$ cat src/rtl/pipe_ctrl_pkg.sv
// Shared types for the WISC-SP20 pipeline sequencer: FSM states,
// stage indices, stall-cause priority encoding and the enable bundle.
package pipe_ctrl_pkg;

    typedef enum logic [1:0] {
        RUN    = 2'd0,
        DRAIN  = 2'd1,
        HALTED = 2'd2
    } state_t;

    localparam int IFID  = 0;
    localparam int IDEX  = 1;
    localparam int EXMEM = 2;
    localparam int MEMWB = 3;

    typedef enum logic [2:0] {
        CAUSE_NONE,
        CAUSE_DMEM,
        CAUSE_DEC,
        CAUSE_HALT,
        CAUSE_FLUSH,
        CAUSE_IMEM
    } cause_t;

    typedef struct packed {
        logic       pc;
        logic [3:0] en;
        logic [3:0] bub;
    } ctrl_t;

    // HALT wins over redirects and fetch stalls, loses to real hazards
    function automatic cause_t stall_cause(
        input logic dmem,
        input logic dec,
        input logic halt,
        input logic flush,
        input logic imem
    );
        if (dmem)       return CAUSE_DMEM;
        else if (dec)   return CAUSE_DEC;
        else if (halt)  return CAUSE_HALT;
        else if (flush) return CAUSE_FLUSH;
        else if (imem)  return CAUSE_IMEM;
        else            return CAUSE_NONE;
    endfunction

endpackage

$ cat src/rtl/pipe_ctrl_perf.sv
// Saturating stall and redirect counters for the pipeline sequencer.
// Only instantiated when PIPE_PERF_EN is defined.
module pipe_ctrl_perf #(
    parameter int CNT_W = 16
) (
    input  logic             clk,
    input  logic             rst_n,
    input  logic             stall_inc,
    input  logic             flush_inc,
    output logic [CNT_W-1:0] stall_cnt,
    output logic [CNT_W-1:0] flush_cnt
);

    always_ff @(posedge clk or negedge rst_n) begin
        if (!rst_n) begin
            stall_cnt <= '0;
            flush_cnt <= '0;
        end else begin
            if (stall_inc && stall_cnt != '1)
                stall_cnt <= stall_cnt + 1'b1;
            if (flush_inc && flush_cnt != '1)
                flush_cnt <= flush_cnt + 1'b1;
        end
    end

endmodule

$ cat src/rtl/pipe_ctrl.sv
// Pipeline sequencer: stage enables/bubbles, valid tracking, fetch discard
// and HALT drain. Optional counters are built under PIPE_PERF_EN.
module pipe_ctrl
    import pipe_ctrl_pkg::*;
#(
    parameter int DRAIN_CYCLES = 3,
    parameter int CNT_W        = 16
) (
    input  logic             clk,
    input  logic             rst_n,
    input  logic             stall_decode,
    input  logic             flush_fetch,
    input  logic             imem_stall,
    input  logic             imem_done,
    input  logic             dmem_stall,
    input  logic             halt_id,
    output logic             pc_en,
    output logic             if_id_en,
    output logic             if_id_bubble,
    output logic             id_ex_en,
    output logic             id_ex_bubble,
    output logic             ex_mem_en,
    output logic             mem_wb_en,
    output logic             mem_wb_bubble,
    output logic [3:0]       stage_valid,
    output logic             halted,
    output logic [CNT_W-1:0] stall_cnt,
    output logic [CNT_W-1:0] flush_cnt
);

    localparam int DW = $clog2(DRAIN_CYCLES + 1);

    state_t        state;
    logic          discard;
    logic [DW-1:0] cnt;
    logic [3:0]    valid;
    logic [3:0]    valid_nxt;
    cause_t        cause;
    ctrl_t         ctl;
    logic          drop;

    assign cause = stall_cause(dmem_stall, stall_decode, halt_id,
                               flush_fetch, imem_stall);

    always_comb begin
        ctl  = '0;
        drop = 1'b0;
        unique case (state)
            RUN: begin
                unique case (cause)
                    CAUSE_DMEM: begin
                        ctl.en[MEMWB]  = 1'b1;
                        ctl.bub[MEMWB] = 1'b1;
                    end
                    CAUSE_DEC: begin
                        ctl.en        = 4'b1110;
                        ctl.bub[IDEX] = 1'b1;
                    end
                    CAUSE_HALT, CAUSE_IMEM: begin
                        ctl.en        = '1;
                        ctl.bub[IFID] = 1'b1;
                    end
                    CAUSE_FLUSH: begin
                        ctl.pc        = 1'b1;
                        ctl.en        = '1;
                        ctl.bub[IFID] = 1'b1;
                    end
                    default: begin
                        // wrong-path word from an earlier redirect arrives
                        drop          = discard & imem_done;
                        ctl.pc        = ~drop;
                        ctl.en        = '1;
                        ctl.bub[IFID] = drop;
                    end
                endcase
            end
            DRAIN: begin
                if (dmem_stall) begin
                    ctl.en[MEMWB]  = 1'b1;
                    ctl.bub[MEMWB] = 1'b1;
                end else begin
                    ctl.en        = '1;
                    ctl.bub[IFID] = 1'b1;
                end
            end
            default: ;
        endcase
    end

    always_comb begin
        valid_nxt = valid;
        if (ctl.en[IFID])
            valid_nxt[IFID] = ~ctl.bub[IFID];
        for (int i = 1; i < 4; i++)
            if (ctl.en[i])
                valid_nxt[i] = ~ctl.bub[i] & valid[i-1];
    end

    always_ff @(posedge clk or negedge rst_n) begin
        if (!rst_n) begin
            state   <= RUN;
            discard <= 1'b0;
            cnt     <= '0;
            valid   <= '0;
        end else begin
            valid <= valid_nxt;
            unique case (state)
                RUN: begin
                    if (cause == CAUSE_FLUSH && imem_stall)
                        discard <= 1'b1;
                    else if (imem_done)
                        discard <= 1'b0;
                    if (cause == CAUSE_HALT) begin
                        state <= DRAIN;
                        cnt   <= DW'(DRAIN_CYCLES);
                    end
                end
                DRAIN: begin
                    if (!dmem_stall) begin
                        if (cnt == DW'(1)) begin
                            state <= HALTED;
                            valid <= '0;
                        end else begin
                            cnt <= cnt - 1'b1;
                        end
                    end
                end
                default: ;
            endcase
        end
    end

    assign pc_en         = ctl.pc;
    assign if_id_en      = ctl.en[IFID];
    assign if_id_bubble  = ctl.bub[IFID];
    assign id_ex_en      = ctl.en[IDEX];
    assign id_ex_bubble  = ctl.bub[IDEX];
    assign ex_mem_en     = ctl.en[EXMEM];
    assign mem_wb_en     = ctl.en[MEMWB];
    assign mem_wb_bubble = ctl.bub[MEMWB];
    assign stage_valid   = valid;
    assign halted        = (state == HALTED);

`ifdef PIPE_PERF_EN
    logic stall_inc;
    logic flush_inc;

    assign stall_inc = (state == RUN) &&
                       (cause == CAUSE_DMEM || cause == CAUSE_DEC ||
                        cause == CAUSE_IMEM);
    assign flush_inc = (state == RUN) && (cause == CAUSE_FLUSH);

    pipe_ctrl_perf #(
        .CNT_W (CNT_W)
    ) u_perf (
        .clk       (clk),
        .rst_n     (rst_n),
        .stall_inc (stall_inc),
        .flush_inc (flush_inc),
        .stall_cnt (stall_cnt),
        .flush_cnt (flush_cnt)
    );
`else
    assign stall_cnt = '0;
    assign flush_cnt = '0;
`endif

endmodule
$ cat config.mk
export PLATFORM = asap7
export DESIGN_NAME = pipe_ctrl
export DESIGN_NICKNAME = d
export VERILOG_FILES = /design/src/rtl/pipe_ctrl_pkg.sv /design/src/rtl/pipe_ctrl_perf.sv /design/src/rtl/pipe_ctrl.sv
export SDC_FILE = /design/constraint.sdc
export NUM_CORES = 1
export LEC_CHECK = 0
export BUFFER_PORTS_ARGS = -buffer_cell BUFx4_ASAP7_75t_R
export CORE_UTILIZATION = 40
export CORNER = BC
export DETAILED_ROUTE_END_ITERATION = 10
export PLACE_DENSITY = 0.82
export SLEW_MARGIN = 20
export SYNTH_ARGS = -nofsm -noshare
export SYNTH_HDL_FRONTEND = slang
export SYNTH_SLANG_ARGS = --single-unit
$ cat constraint.sdc
# times in ps, capacitances in fF
create_clock -name clk -period 240 [get_ports clk]
set_input_delay 60 -clock clk [delete_from_list [all_inputs] [get_ports clk]]
set_output_delay 60 -clock clk [all_outputs]
set_load 0.5 [all_outputs]
$ cat asap7_excerpts/config.mk
# Some lines of asap7/config.mk
# A value set with ?= is a default, which the design's own settings replace.
export DONT_USE_CELLS          = *x1p*_ASAP7* *xp*_ASAP7*
export DONT_USE_CELLS          += SDF* ICG*
export IO_PLACER_H             ?= M4
export IO_PLACER_V             ?= M5
export MIN_ROUTING_LAYER       ?= M2
export MIN_CLK_ROUTING_LAYER   ?= M4
export MAX_ROUTING_LAYER       ?= M7
$ cat asap7_excerpts/tech.lef
# Some lines of asap7/lef/asap7_tech_1x_201209.lef
LAYER M2
  TYPE ROUTING ;
  DIRECTION HORIZONTAL ;
  WIDTH 0.018 ;
  PITCH 0.045 0.036 ;
END M2
LAYER M3
  TYPE ROUTING ;
  DIRECTION VERTICAL ;
  PITCH 0.036 ;
  WIDTH 0.018 ;
END M3
LAYER M4
  TYPE ROUTING ;
  DIRECTION HORIZONTAL ;
  PITCH 0.048 ;
  WIDTH 0.024 ;
END M4
LAYER M5
  TYPE ROUTING ;
  DIRECTION VERTICAL ;
  PITCH 0.048 ;
  WIDTH 0.024 ;
END M5
LAYER M6
  TYPE ROUTING ;
  DIRECTION HORIZONTAL ;
  PITCH 0.064 ;
  WIDTH 0.032 ;
END M6
LAYER M7
  TYPE ROUTING ;
  DIRECTION VERTICAL ;
  PITCH 0.064 ;
  WIDTH 0.032 ;
  TYPE ROUTING ;
  DIRECTION VERTICAL ;
END M7
# Some lines of asap7/lef/asap7sc7p5t_28_R_1x_220121a.lef
SITE asap7sc7p5t
  CLASS CORE ;
  SIZE 0.054 BY 0.270 ;
END asap7sc7p5t
$ cat asap7_excerpts/setRC.tcl
# Some lines of asap7/setRC.tcl
# Resistance in kohm and capacitance in fF, per um of wire. Final timing uses extracted values instead.
set_layer_rc -layer M2 -resistance 4.62311E-02 -capacitance 1.84542E-01
set_layer_rc -layer M3 -resistance 3.63251E-02 -capacitance 1.53955E-01
set_layer_rc -layer M4 -resistance 2.03083E-02 -capacitance 1.89434E-01
set_layer_rc -layer M5 -resistance 1.93005E-02 -capacitance 1.71593E-01
set_layer_rc -layer M6 -resistance 1.18619E-02 -capacitance 1.76146E-01
set_layer_rc -layer M7 -resistance 1.25311E-02 -capacitance 1.47030E-01
set_wire_rc -signal -resistance 3.23151E-02 -capacitance 1.73323E-01
set_wire_rc -clock -resistance 5.13971E-02 -capacitance 1.44549E-01
$ cat asap7_excerpts/cells.lib
/* An excerpt, not the whole library; the values are those that the flow read. Cells: for some kinds
   of gate, the type with the most instances after synthesis of run 1. It also covers part of the
   worst setup path after layout of run 1. Delay tables are given for some arcs of that path, cut to
   the rows and columns near its slews and loads. The other tables are samples, cut to their first
   index points. Units and nominal conditions, the same in each file, are given once. Everything
   else is left out. */
/* asap7/lib/NLDM/asap7sc7p5t_AO_RVT_FF_nldm_211120.lib.gz */
library (asap7sc7p5t_AO_RVT_FF_nldm_211120) {
  delay_model : table_lookup;
  capacitive_load_unit (1,ff);
  leakage_power_unit : "1pW";
  time_unit : "1ps";
  voltage_unit : "1V";
  nom_temperature : 0;
  nom_voltage : 0.77;
  operating_conditions (PVT_0P77V_0C) {
    process : 1;
    temperature : 0;
    voltage : 0.77;
  }
  cell (AO21x1_ASAP7_75t_R) {
    area : 0.08748;
    leakage_power () {
      value : 82.0151;
    }
    pin (Y) {
      direction : output;
      function : "(A1 * A2) + (B)";
    }
    pin (A1) {
      direction : input;
      capacitance : 0.620008;
    }
    pin (A2) {
      direction : input;
      capacitance : 0.634173;
    }
    pin (B) {
      direction : input;
      capacitance : 0.634463;
    }
  }
}
/* asap7/lib/NLDM/asap7sc7p5t_INVBUF_RVT_FF_nldm_220122.lib.gz */
library (asap7sc7p5t_INVBUF_RVT_FF_nldm_211120) {
  lu_table_template (delay_template_7x7_x1) {
    variable_1 : input_net_transition;
    variable_2 : total_output_net_capacitance;
  }
  power_lut_template (power_template_7x7_x1) {
    variable_1 : input_transition_time;
    variable_2 : total_output_net_capacitance;
  }
  cell (BUFx2_ASAP7_75t_R) {
    area : 0.0729;
    leakage_power () {
      value : 86.9786;
    }
    pin (Y) {
      direction : output;
      function : "A";
      internal_power () {
        related_pin : "A";
        rise_power (power_template_7x7_x1) {
          index_1 ("5, 10");
          index_2 ("1.44, 2.88, 5.76");
          values ( \
            "0.225307, 0.235589, 0.246502", \
            "0.218563, 0.227516, 0.237905" \
          );
        }
      }
    }
    pin (A) {
      direction : input;
      capacitance : 0.577042;
    }
  }
  cell (BUFx4_ASAP7_75t_R) {
    area : 0.10206;
    pin (Y) {
      direction : output;
      function : "A";
      timing () {
        related_pin : "A";
        timing_sense : positive_unate;
        timing_type : combinational;
        cell_rise (delay_template_7x7_x1) {
          index_1 ("5, 10");
          index_2 ("2.88, 5.76");
          values ( \
            "17.9418, 20.6091", \
            "19.4929, 22.2241" \
          );
        }
      }
    }
    pin (A) {
      direction : input;
      capacitance : 0.581966;
    }
  }
  cell (INVx1_ASAP7_75t_R) {
    area : 0.04374;
    leakage_power () {
      value : 32.6162;
    }
    pin (Y) {
      direction : output;
      function : "!A";
    }
    pin (A) {
      direction : input;
      capacitance : 0.683716;
    }
  }
}
/* asap7/lib/NLDM/asap7sc7p5t_SIMPLE_RVT_FF_nldm_211120.lib.gz */
library (asap7sc7p5t_SIMPLE_RVT_FF_nldm_250407) {
  lu_table_template (delay_template_7x7) {
    variable_1 : input_net_transition;
    variable_2 : total_output_net_capacitance;
  }
  cell (AND2x2_ASAP7_75t_R) {
    area : 0.08748;
    cell_leakage_power : 91.3895;
    leakage_power () {
      value : 91.3895;
    }
    pin (Y) {
      direction : output;
      function : "(A * B)";
      timing () {
        related_pin : "B";
        timing_sense : positive_unate;
        timing_type : combinational;
        cell_rise (delay_template_7x7) {
          index_1 ("10, 20");
          index_2 ("1.44, 2.88");
          values ( \
            "16.0074, 18.5079", \
            "18.674, 21.1732" \
          );
        }
      }
    }
    pin (A) {
      direction : input;
      capacitance : 0.565527;
    }
    pin (B) {
      direction : input;
      capacitance : 0.577011;
    }
  }
  cell (AND5x1_ASAP7_75t_R) {
    area : 0.11664;
    pin (Y) {
      direction : output;
      function : "(A * B * C * D * E)";
      timing () {
        related_pin : "E";
        timing_sense : positive_unate;
        timing_type : combinational;
        cell_rise (delay_template_7x7) {
          index_1 ("5, 10, 20");
          index_2 ("5.76, 11.52");
          values ( \
            "43.2578, 59.1709", \
            "43.8972, 59.8088", \
            "44.9093, 60.8201" \
          );
        }
      }
    }
    pin (A) {
      direction : input;
      capacitance : 0.565781;
    }
    pin (B) {
      direction : input;
      capacitance : 0.521039;
    }
    pin (C) {
      direction : input;
      capacitance : 0.519626;
    }
    pin (D) {
      direction : input;
      capacitance : 0.519304;
    }
    pin (E) {
      direction : input;
      capacitance : 0.560405;
    }
  }
  cell (OR2x2_ASAP7_75t_R) {
    area : 0.08748;
    pin (Y) {
      direction : output;
      function : "(A) + (B)";
      timing () {
        related_pin : "A";
        timing_sense : positive_unate;
        timing_type : combinational;
        cell_rise (delay_template_7x7) {
          index_1 ("5, 10");
          index_2 ("1.44, 2.88");
          values ( \
            "14.2837, 16.639", \
            "15.8444, 18.1936" \
          );
        }
      }
    }
    pin (A) {
      direction : input;
      capacitance : 0.574119;
    }
    pin (B) {
      direction : input;
      capacitance : 0.572042;
    }
  }
  cell (OR3x1_ASAP7_75t_R) {
    area : 0.08748;
    pin (Y) {
      direction : output;
      function : "(A) + (B) + (C)";
      timing () {
        related_pin : "C";
        timing_sense : positive_unate;
        timing_type : combinational;
        cell_rise (delay_template_7x7) {
          index_1 ("5, 10");
          index_2 ("0.72, 1.44");
          values ( \
            "10.8984, 13.0172", \
            "12.4113, 14.5187" \
          );
        }
      }
    }
    pin (A) {
      direction : input;
      capacitance : 0.653695;
    }
    pin (B) {
      direction : input;
      capacitance : 0.613187;
    }
    pin (C) {
      direction : input;
      capacitance : 0.646268;
    }
  }
}
/* asap7/lib/NLDM/asap7sc7p5t_SEQ_RVT_FF_nldm_220123.lib */
library (asap7sc7p5t_SEQ_RVT_FF_nldm_220123) {
  power_lut_template (passive_power_template_7x1) {
    variable_1 : input_transition_time;
  }
  cell (DFFASRHQNx1_ASAP7_75t_R) {
    area : 0.37908;
    leakage_power () {
      value : 190.671;
    }
    pin (QN) {
      direction : output;
      function : "IQN";
    }
    pin (CLK) {
      direction : input;
      capacitance : 0.503152;
      internal_power () {
        when : "(!D * !RESETN * !SETN * !QN)";
        rise_power (passive_power_template_7x1) {
          index_1 ("5, 10, 20");
          values ( \
            "0.3345, 0.32966, 0.324972" \
          );
        }
      }
    }
    pin (D) {
      direction : input;
      capacitance : 0.623429;
    }
    pin (RESETN) {
      direction : input;
      capacitance : 0.802909;
    }
    pin (SETN) {
      direction : input;
      capacitance : 1.16446;
    }
    ff (IQN,IQNN) {
      clear : "!SETN";
      clocked_on : "CLK";
      next_state : "!D";
      preset : "!RESETN";
    }
  }
}
---- After elaboration in Yosys (flattened, before gate mapping) ----
Cells that the tools add are included.
operators by class
  bitwise gates (word level) .............. 7
  equal/unequal tests ..................... 12
  $add $sub $neg .......................... 1
  multiplexer cells ....................... 34
  reduce and logical (&&, ||, !) cells .... 10
operator list
  kind                                              count
  2-to-1 mux 3 bit                                  6
  2-to-1 mux 1 bit                                  12
  2-to-1 mux 2 bit                                  6
  2-to-1 mux 4 bit                                  3
  case mux 5 bit (2 select lines)                   1
  inequality test 2 bit, second input constant      4
  case mux 2 bit (2 select lines)                   2
  AND reduction 4 bit                               2
  == test 3 x 2 -> 1 bit, second input constant     2
  == test 3 bit, second input constant              2
  case mux 1 bit (2 select lines)                   3
  case mux 3 bit (2 select lines)                   1
  == test 2 x 1 -> 1 bit, second input constant     2
  NOT 1 bit                                         4
  nonzero test 2 bit                                2
  OR reduction 4 bit                                1
  bitwise AND 1 bit                                 3
  == test 3 x 1 -> 1 bit, second input constant     1
  OR reduction 3 bit                                1
  == test 2 bit, second input constant              1
  logical NOT 2 bit                                 1
  AND reduction 2 bit                               1
  OR reduction 2 bit                                1
  subtractor 2 x 1 -> 2 bit, second input constant  1
  logical AND 1 bit                                 1
storage, ports and cells
  register bits ........................... 9
  output and inout port bits .............. 45
  bits of input ports ..................... 8

---- Logic depth before layout (Yosys ltp) ----
Gate-level depths: netlist of run 1.
  word-level depth ........................ 14
  mapped depth ............................ 5
  mapped depth without buffers ............ 4

---- Worst setup path before layout of run 1 ----
Ideal clock, no wire load.
  path kind ............................... in2out
  start point ............................. input port imem_stall
  end point ............................... output port pc_en
  stages on the path ...................... 4
  arrival time ............................ 127.4 ps
  path buffers ............................ 0
  data required time ...................... 180.0 ps
  slack ................................... 52.6 ps
  cell sequence ........................... OR2x2 OR3x1 AND5x1 AND2x2
between the ends
  longest elaborated chain between the ends .. 9
RTL lines
  element                                               RTL line             text
  start: declaration                                    pipe_ctrl.sv:13      input logic imem_stall,
  2-to-1 mux 3 bit *                                    pipe_ctrl_pkg.sv:43  else if (imem) return CAUSE_IMEM;
  2-to-1 mux 3 bit *                                    pipe_ctrl_pkg.sv:42  else if (flush) return CAUSE_FLUSH;
  2-to-1 mux 3 bit *                                    pipe_ctrl_pkg.sv:41  else if (halt) return CAUSE_HALT;
  2-to-1 mux 3 bit *                                    pipe_ctrl_pkg.sv:40  else if (dec) return CAUSE_DEC;
  2-to-1 mux 3 bit *                                    pipe_ctrl_pkg.sv:39  if (dmem) return CAUSE_DMEM;
  == test 3 x 2 -> 1 bit, or another cell as far along  n/a
  OR reduction 4 bit (no source line)                   n/a
  case mux 1 bit (2 select lines) *                     pipe_ctrl.sv:50      unique case (cause)
  2-to-1 mux 1 bit *                                    pipe_ctrl.sv:48      unique case (state)
  end: declaration                                      pipe_ctrl.sv:17      output logic pc_en,
Every way passes the cells marked *; elsewhere a longest branch is shown, timed or not.

---- Worst setup path in the final report of run 1 ----
Same ends and word-level chain as after synthesis.

---- The excerpt's cells in the synthesized netlist of run 1 ----
cells by type
  cell                           count  area (sq um)
  BUFx2                          33     2.406
  INVx1                          14     0.612
  DFFASRHQNx1                    9      3.412
  AND2x2                         5      0.437
  AO21x1                         5      0.437
  AND5x1                         1      0.117
  OR2x2                          1      0.087
  OR3x1                          1      0.087
  types not in the excerpt (18)  30     3.222
  total                          99     10.818

---- Cell delays on the worst setup path of the routed design of run 1 ----
Extracted parasitics: loads include the wires, and delays are computed at the effective capacitance, not at the whole load.
start of the path
  path kind ............................... in2out
  arrival at the input port ............... 60.0 ps
arcs
  cell    timing arc  edges         wire delay to the input (ps)  slew at the input (ps)  output load (fF)  cell delay (ps)  arrival at the output (ps)
  BUFx4   A -> Y      rise -> rise  0.0                           0.1                     2.48              16.0             76.1
  OR2x2   A -> Y      rise -> rise  0.2                           9.1                     1.35              15.4             91.7
  OR3x1   C -> Y      rise -> rise  0.1                           7.6                     0.68              11.5             103.3
  AND5x1  E -> Y      rise -> rise  0.1                           6.8                     0.67              29.4             132.8
  AND2x2  B -> Y      rise -> rise  0.0                           11.9                    0.62              15.1             147.9
  BUFx4   A -> Y      rise -> rise  0.0                           6.0                     0.71              16.2             164.2
at the end point
  arrival time ............................ 164.3 ps
  data required time ...................... 180.0 ps
  slack ................................... 15.7 ps

==> impl_metrics.json, run 1 <==
{
  "fin_crit_ps": 224,
  "worst_pin_slew_ps": 33.4,
  "wirelength_um": 206,
  "powerDensity_nw_per_um2": 6780,
  "drt_pass1_iterations": 2,
  "crit_arrival_ps": 164,
  "synth_common_cells": "33 x BUFx2, 14 x INVx1, 9 x DFFASRHQNx1",
  "ff2ff_path_depth": 4,
  "r2r_slack_ps": 83,
  "synthTopCellsByArea": "DFFASRHQNx1 32%, BUFx2 22%, INVx1 5.7%",
  "hold_viol": 0,
  "timing.rr.start": "state[1]",
  "clockRootBuffer": "BUFx2",
  "cts_buffer_depth": 2,
  "peakVddDrop_uv": 2380,
  "drt-initial-drc-count": 9,
  "status": "completed",
  "finish.utilization": 0.536,
  "place_hpwl_um": 181,
  "io_buffers": 20,
  "cts_setup_buffers": 0,
  "synthFlopType": "DFFASRHQNx1",
  "hold_class": "primary input to async pin",
  "wire_per_inst_um": 1.25,
  "drive_gt1_frac": 0.349,
  "yosysWarnings": 1,
  "slew_headroom": 0.896,
  "syn_to_final_growth_pct": 23.5,
  "syn_inst": 99,
  "clock_sinks": 9,
  "synth_seq_cells": 9,
  "fp.dieH_um": 7.20,
  "route.detailed.drc": 0,
  "cts_made_buffers": 3,
  "detail-route-antenna-nets": 0,
  "min_period_over_period": 0.934,
  "vias": 813,
  "rsz0062_at_grt": "false",
  "dieArea_um2": 51.8,
  "fp.dieW_um": 7.20,
  "grt_max_degree": 13,
  "initial_core_util": 0.434,
  "syn_area_um2": 10.8,
  "synth_top_area_share": 0.315,
  "gp_congestion": 0.484,
  "grt_pass1_vias": 787,
  "ctsResizeCount": 0,
  "core_um2": 24.9,
  "globalRouteTotalUtil": 0.0487,
  "crit_fanout": 3,
  "grt-ovfl-total": 0,
  "grt_pass1_wl_um": 320,
  "num_antenna_cells": 0,
  "syn_avg_cell_area_um2": 0.109,
  "setup.worst_path.end_class": "output pin",
  "io_pins": 53,
  "cts_tree": "done",
  "rr_endpoint": "stage_valid[2]",
  "yosysMostFrequentCell": "BUFx2",
  "rows": 18,
  "clk_latency_ps": 28,
  "setup_viol": 0,
  "seq_area_frac_synth": 0.315,
  "cap_viol_max_count": 0,
  "final_nets": 138,
  "crit_required_ps": 180,
  "critical_path_class": "primary input to output pin",
  "fin_skew_ps": 1.39,
  "async_reset_ff_frac": 1.00,
  "avgViaCountPerCell": 4.93,
  "yosysTopAreaCell": "DFFASRHQNx1",
  "finalSetupTns_ps": 0,
  "slew_viol_final": 0,
  "startpoint_type": "primary input",
  "path_clk_slew_ps": 13,
  "cellLeakagePower_nw": 7.49,
  "ctsHoldBuffers": 0,
  "ys_types": 26,
  "max_freq_mhz": 4460,
  "htree_levels": 1
}
[metrics by stage]
| step | instance area (µm²) | setup WS (ps) | power (mW) | hold slack (ps) | instances |
|---|---|---|---|---|---|
| final | 13.4 | 15.7 | 0.0905 | 28.8 | 165 |
| after CTS | 13.4 | 15.8 | 0.0904 | 29.1 | 165 |
| after global routing | 13.4 | 14.4 | 0.0943 | 28.0 | 165 |
| after global placement | 13.1 | 16.4 | 0.0487 | 48.2 | 161 |
| after detailed placement | 13.1 | 15.9 | 0.0488 | 48.3 | 161 |
| after floorplan | 12.5 | 52.6 | 0.0528 | 43.1 | 138 |
[critical path, stage by stage]
cell	delay, ps
BUFx4	16
OR2x2	15
OR3x1	12
AND5x1	29
AND2x2	15
BUFx4	16
[layer usage]
metal  vias up  share of wire  routed length [µm]  GRT usage
M1         305              -                   -          -
M2         405           0.29                  59     0.0866
M3          75           0.42                  86     0.0787
M4          28           0.19                  39     0.0484
M5           0          0.097                  20     0.0327
M6           0              0                   0          0
M7           -              0                   0          0
[layout by cell type, fill, tap and decap left out, drive strengths merged]
| master | n |
|---|---|
| OAI22 | 1 |
| AND5 | 1 |
| AND3 | 3 |
| TIEHI | 9 |
| AND2 | 5 |
| OR4 | 3 |
| OA21 | 2 |
| OR3 | 2 |
| OR2 | 1 |
| OAI21 | 2 |
| AO21 | 6 |
| NOR2 | 2 |
| AND4 | 1 |
| DFFASRHQN | 9 |
| TIELO | 32 |
| INV | 15 |
| NAND2 | 3 |
| OA211 | 4 |
| AO32 | 2 |
| BUF | 26 |
[worst max-delay path by stage]
stage,start,end,slack (ps),cells past startpoint
3_3_place_gp,imem_stall,pc_en,16,6
4_1_cts,imem_stall,pc_en,16,6
6_report,imem_stall,pc_en,16,6
3_5_place_dp,imem_stall,pc_en,16,6
2_1_floorplan,imem_stall,pc_en,53,4
5_1_grt,imem_stall,pc_en,14,6
[flip-flops by register name, indices dropped and copies added, names as in the netlist]
register / flops
stage_valid: 4
state: 2
discard: 1
cnt: 2
[cells by family (layout without fill, tap and decap cells)]
group | Yosys count | in the layout | synth area share
buffers and inverters | 50 | 41 | 0.317
AND/OR/NAND/NOR | 21 | 21 | 0.191
AO/OA/AOI/OAI | 17 | 17 | 0.168
flip-flops | 9 | 9 | 0.315
other | 2 | 41 | 0.00809
[layout make-up]
| type | count | area [µm²] |
|---|---|---|
| fillers | 165 | 11.6 |
| well taps | 36 | 1.05 |
| multi-input cells | 38 | 3.89 |
| tie cells | 41 | 1.79 |
| inverters | 15 | 0.700 |
| clock buffers | 4 | 0.292 |
| flip-flops and latches | 9 | 3.41 |
| repair buffers | 22 | 2.22 |
[power breakdown]
group          leakage, nW  total [mW]  switching, mW  internal (mW)
Clock                0.174      0.0419         0.0199         0.0220
Combinational         6.36      0.0142        0.00938        0.00480
Sequential           0.955      0.0343              0         0.0343
Total                 7.49      0.0905         0.0293         0.0612
No activity file was read; power rests on OpenSTA's default activity.
==> inputs of run 2 (changes only) <==
Settings changed: ABC_AREA from default to 1, CORE_ASPECT_RATIO from default to 1.75, PLACE_DENSITY 0.82 to 0.78.
==> run 2 against run 1 <==
Net effect: via count is 12% higher; worst hold slack gained 0.063 ps; design area up 27%; largest cell class unchanged; highest routed layer unchanged.
==> impl_metrics.json, run 2 <==
{
  "status": "completed",
  "mostFrequentLayoutCell": "TIELOx1",
  "hold_viol": 0,
  "max_freq_mhz": 4450,
  "mostFrequentLayoutCells": "32 x TIELOx1, 20 x BUFx4, 15 x INVx1",
  "synthTopCellsByArea": "DFFASRHQNx1 25%, BUFx2 18%, NOR2x1 7.1%",
  "core_um2": 33.1,
  "fp.dieW_um": 6.42,
  "synthFlopType": "DFFASRHQNx1",
  "drt_pass1_iterations": 2,
  "cellLeakagePower_nw": 8.10,
  "crit_required_ps": 180,
  "grt_pass1_vias": 1013,
  "io_buffers": 20,
  "syn_inst": 125,
  "largest_reg_flops": 4,
  "yosysWarnings": 1,
  "detail-route-antenna-nets": 0,
  "rsz0062_at_grt": "false",
  "async_reset_ff_frac": 1.00,
  "grt_max_degree": 10,
  "wire_per_inst_um": 1.21,
  "initial_core_util": 0.413,
  "clockRootBuffer": "BUFx2",
  "synth_top_area_share": 0.250,
  "slew_viol_final": 0,
  "finalPower_mw": 0.433,
  "setup.worst_path.end_class": "output pin",
  "clk_latency_ps": 29,
  "cts_made_buffers": 3,
  "grt_pass1_wl_um": 435,
  "globalRouteTotalUtil": 0.0532,
  "critical_path_class": "primary input to output pin",
  "route.detailed.drc": 0,
  "drt-initial-drc-count": 2,
  "cts_buffer_depth": 2,
  "avgViaCountPerCell": 4.32,
  "ys_types": 29,
  "gp_congestion": 0.521,
  "setup_viol": 0,
  "nFillCells": 195,
  "startpoint_type": "primary input",
  "cap_viol_max_count": 0,
  "synth_seq_cells": 9,
  "peakVddDrop_uv": 7010,
  "hold_class": "primary input to async pin",
  "fp.dieH_um": 9.73,
  "clock_sinks": 9,
  "finish.utilization": 0.512,
  "vias": 911,
  "htree_levels": 1,
  "final_nets": 164,
  "syn_area_um2": 13.6,
  "multi_input_area_um2": 6.27,
  "io_pins": 53,
  "drive_gt1_frac": 0.310,
  "crit_arrival_ps": 165,
  "fin_skew_ps": 1.78,
  "yosysTopAreaCell": "DFFASRHQNx1",
  "seq_area_frac_synth": 0.250,
  "ctsResizeCount": 0,
  "yosysMostFrequentCell": "BUFx2",
  "syn_to_final_growth_pct": 24.1,
  "register_area_um2": 3.41,
  "rows": 28,
  "worst_pin_slew_ps": 36.0,
  "dieArea_um2": 62.4,
  "num_antenna_cells": 0,
  "slew_headroom": 0.887,
  "crit_fanout": 8,
  "finalSetupTns_ps": 0,
  "cts_tree": "done",
  "syn_avg_cell_area_um2": 0.109,
  "path_clk_slew_ps": 15,
  "min_period_over_period": 0.937,
  "powerDensity_nw_per_um2": 25500,
  "fin_crit_ps": 225,
  "wirelength_um": 256,
  "grt-ovfl-total": 0,
  "place_hpwl_um": 236,
  "synth_common_cells": "34 x BUFx2, 15 x INVx1, 11 x NOR2x1"
}
run 2: cell count changes in the layout (fill, tap and decap cells not counted), sizes merged, moves of 2 or more:
| cell | delta |
|---|---|
| AOI21 | +6 |
| BUF | +2 |
| INV | +4 |
| NAND2 | +7 |
| NOR2 | +11 |
| NOR3 | +4 |
| OA211 | -4 |
| OR4 | -3 |
run 2: logic make-up after synthesis:
group           after synthesis  share of synthesized area
buf+inv                      56                      0.284
simple gates                 37                      0.285
compound gates               21                      0.174
flops                         9                      0.250
other cells                   2                    0.00641
run 2: report_power, final:
part	total, mW	internal [mW]	switching (mW)
registers	0.110	0.0917	0.0182
clock network	0.0660	0.0446	0.0214
logic	0.257	0.123	0.133
run 2: metal layers:
layer	track usage	routed length (µm)	vias up
M5	0.0324	17	0
M7	0	0	-
M4	0.0322	39	17
M3	0.108	126	67
M2	0.0876	74	457
M6	0	0	0
M1	-	-	370
run 2: final timing paths:
check	from	end	slack, ps	cells after the start
worst max-delay path	stall_decode	if_id_bubble	15	7
worst min-delay path	rst_n	stage_valid[3]	29	1
worst max register to register	state[1]	state[0]	54	10
worst min register to register	stage_valid[1]	stage_valid[2]	44	1
max in group asynchronous	rst_n	state[0]	200	1
min in group clk	stage_valid[1]	stage_valid[2]	44	1
run 2: area by class of cell:
type                            instances  area share
Tie cell                               41       0.106
Tap cell                               56      0.0964
Inverter                               19      0.0585
Clock buffer                            4      0.0267
Multi-Input combinational cell         58       0.370
Sequential cell                         9       0.201
Timing Repair Buffer                   24       0.141
run 2: metrics by stage:
step	instance area, µm²	setup slack [ps]	hold slack, ps	instances
finish	16.9	15.2	28.9	211
global route	16.9	11.3	28.2	211
CTS	16.8	0.0539	28.6	209
detailed placement	16.3	15.1	44.1	205
global placement	16.3	17.0	44.0	205
floorplan	15.4	38.8	41.9	164
run 2: timing repair:
action / CTS / global route
setup endpoints to repair: 0 / 2
setup buffers: 0 / 2
hold buffers: 0 / 0
run 2: worst max-delay path, stage by stage:
cell	delay, ps
BUFx4	21
NOR2x1	13
AOI21x1	11
NAND2x1	11
AOI21x1	12
OR2x2	18
BUFx4	17
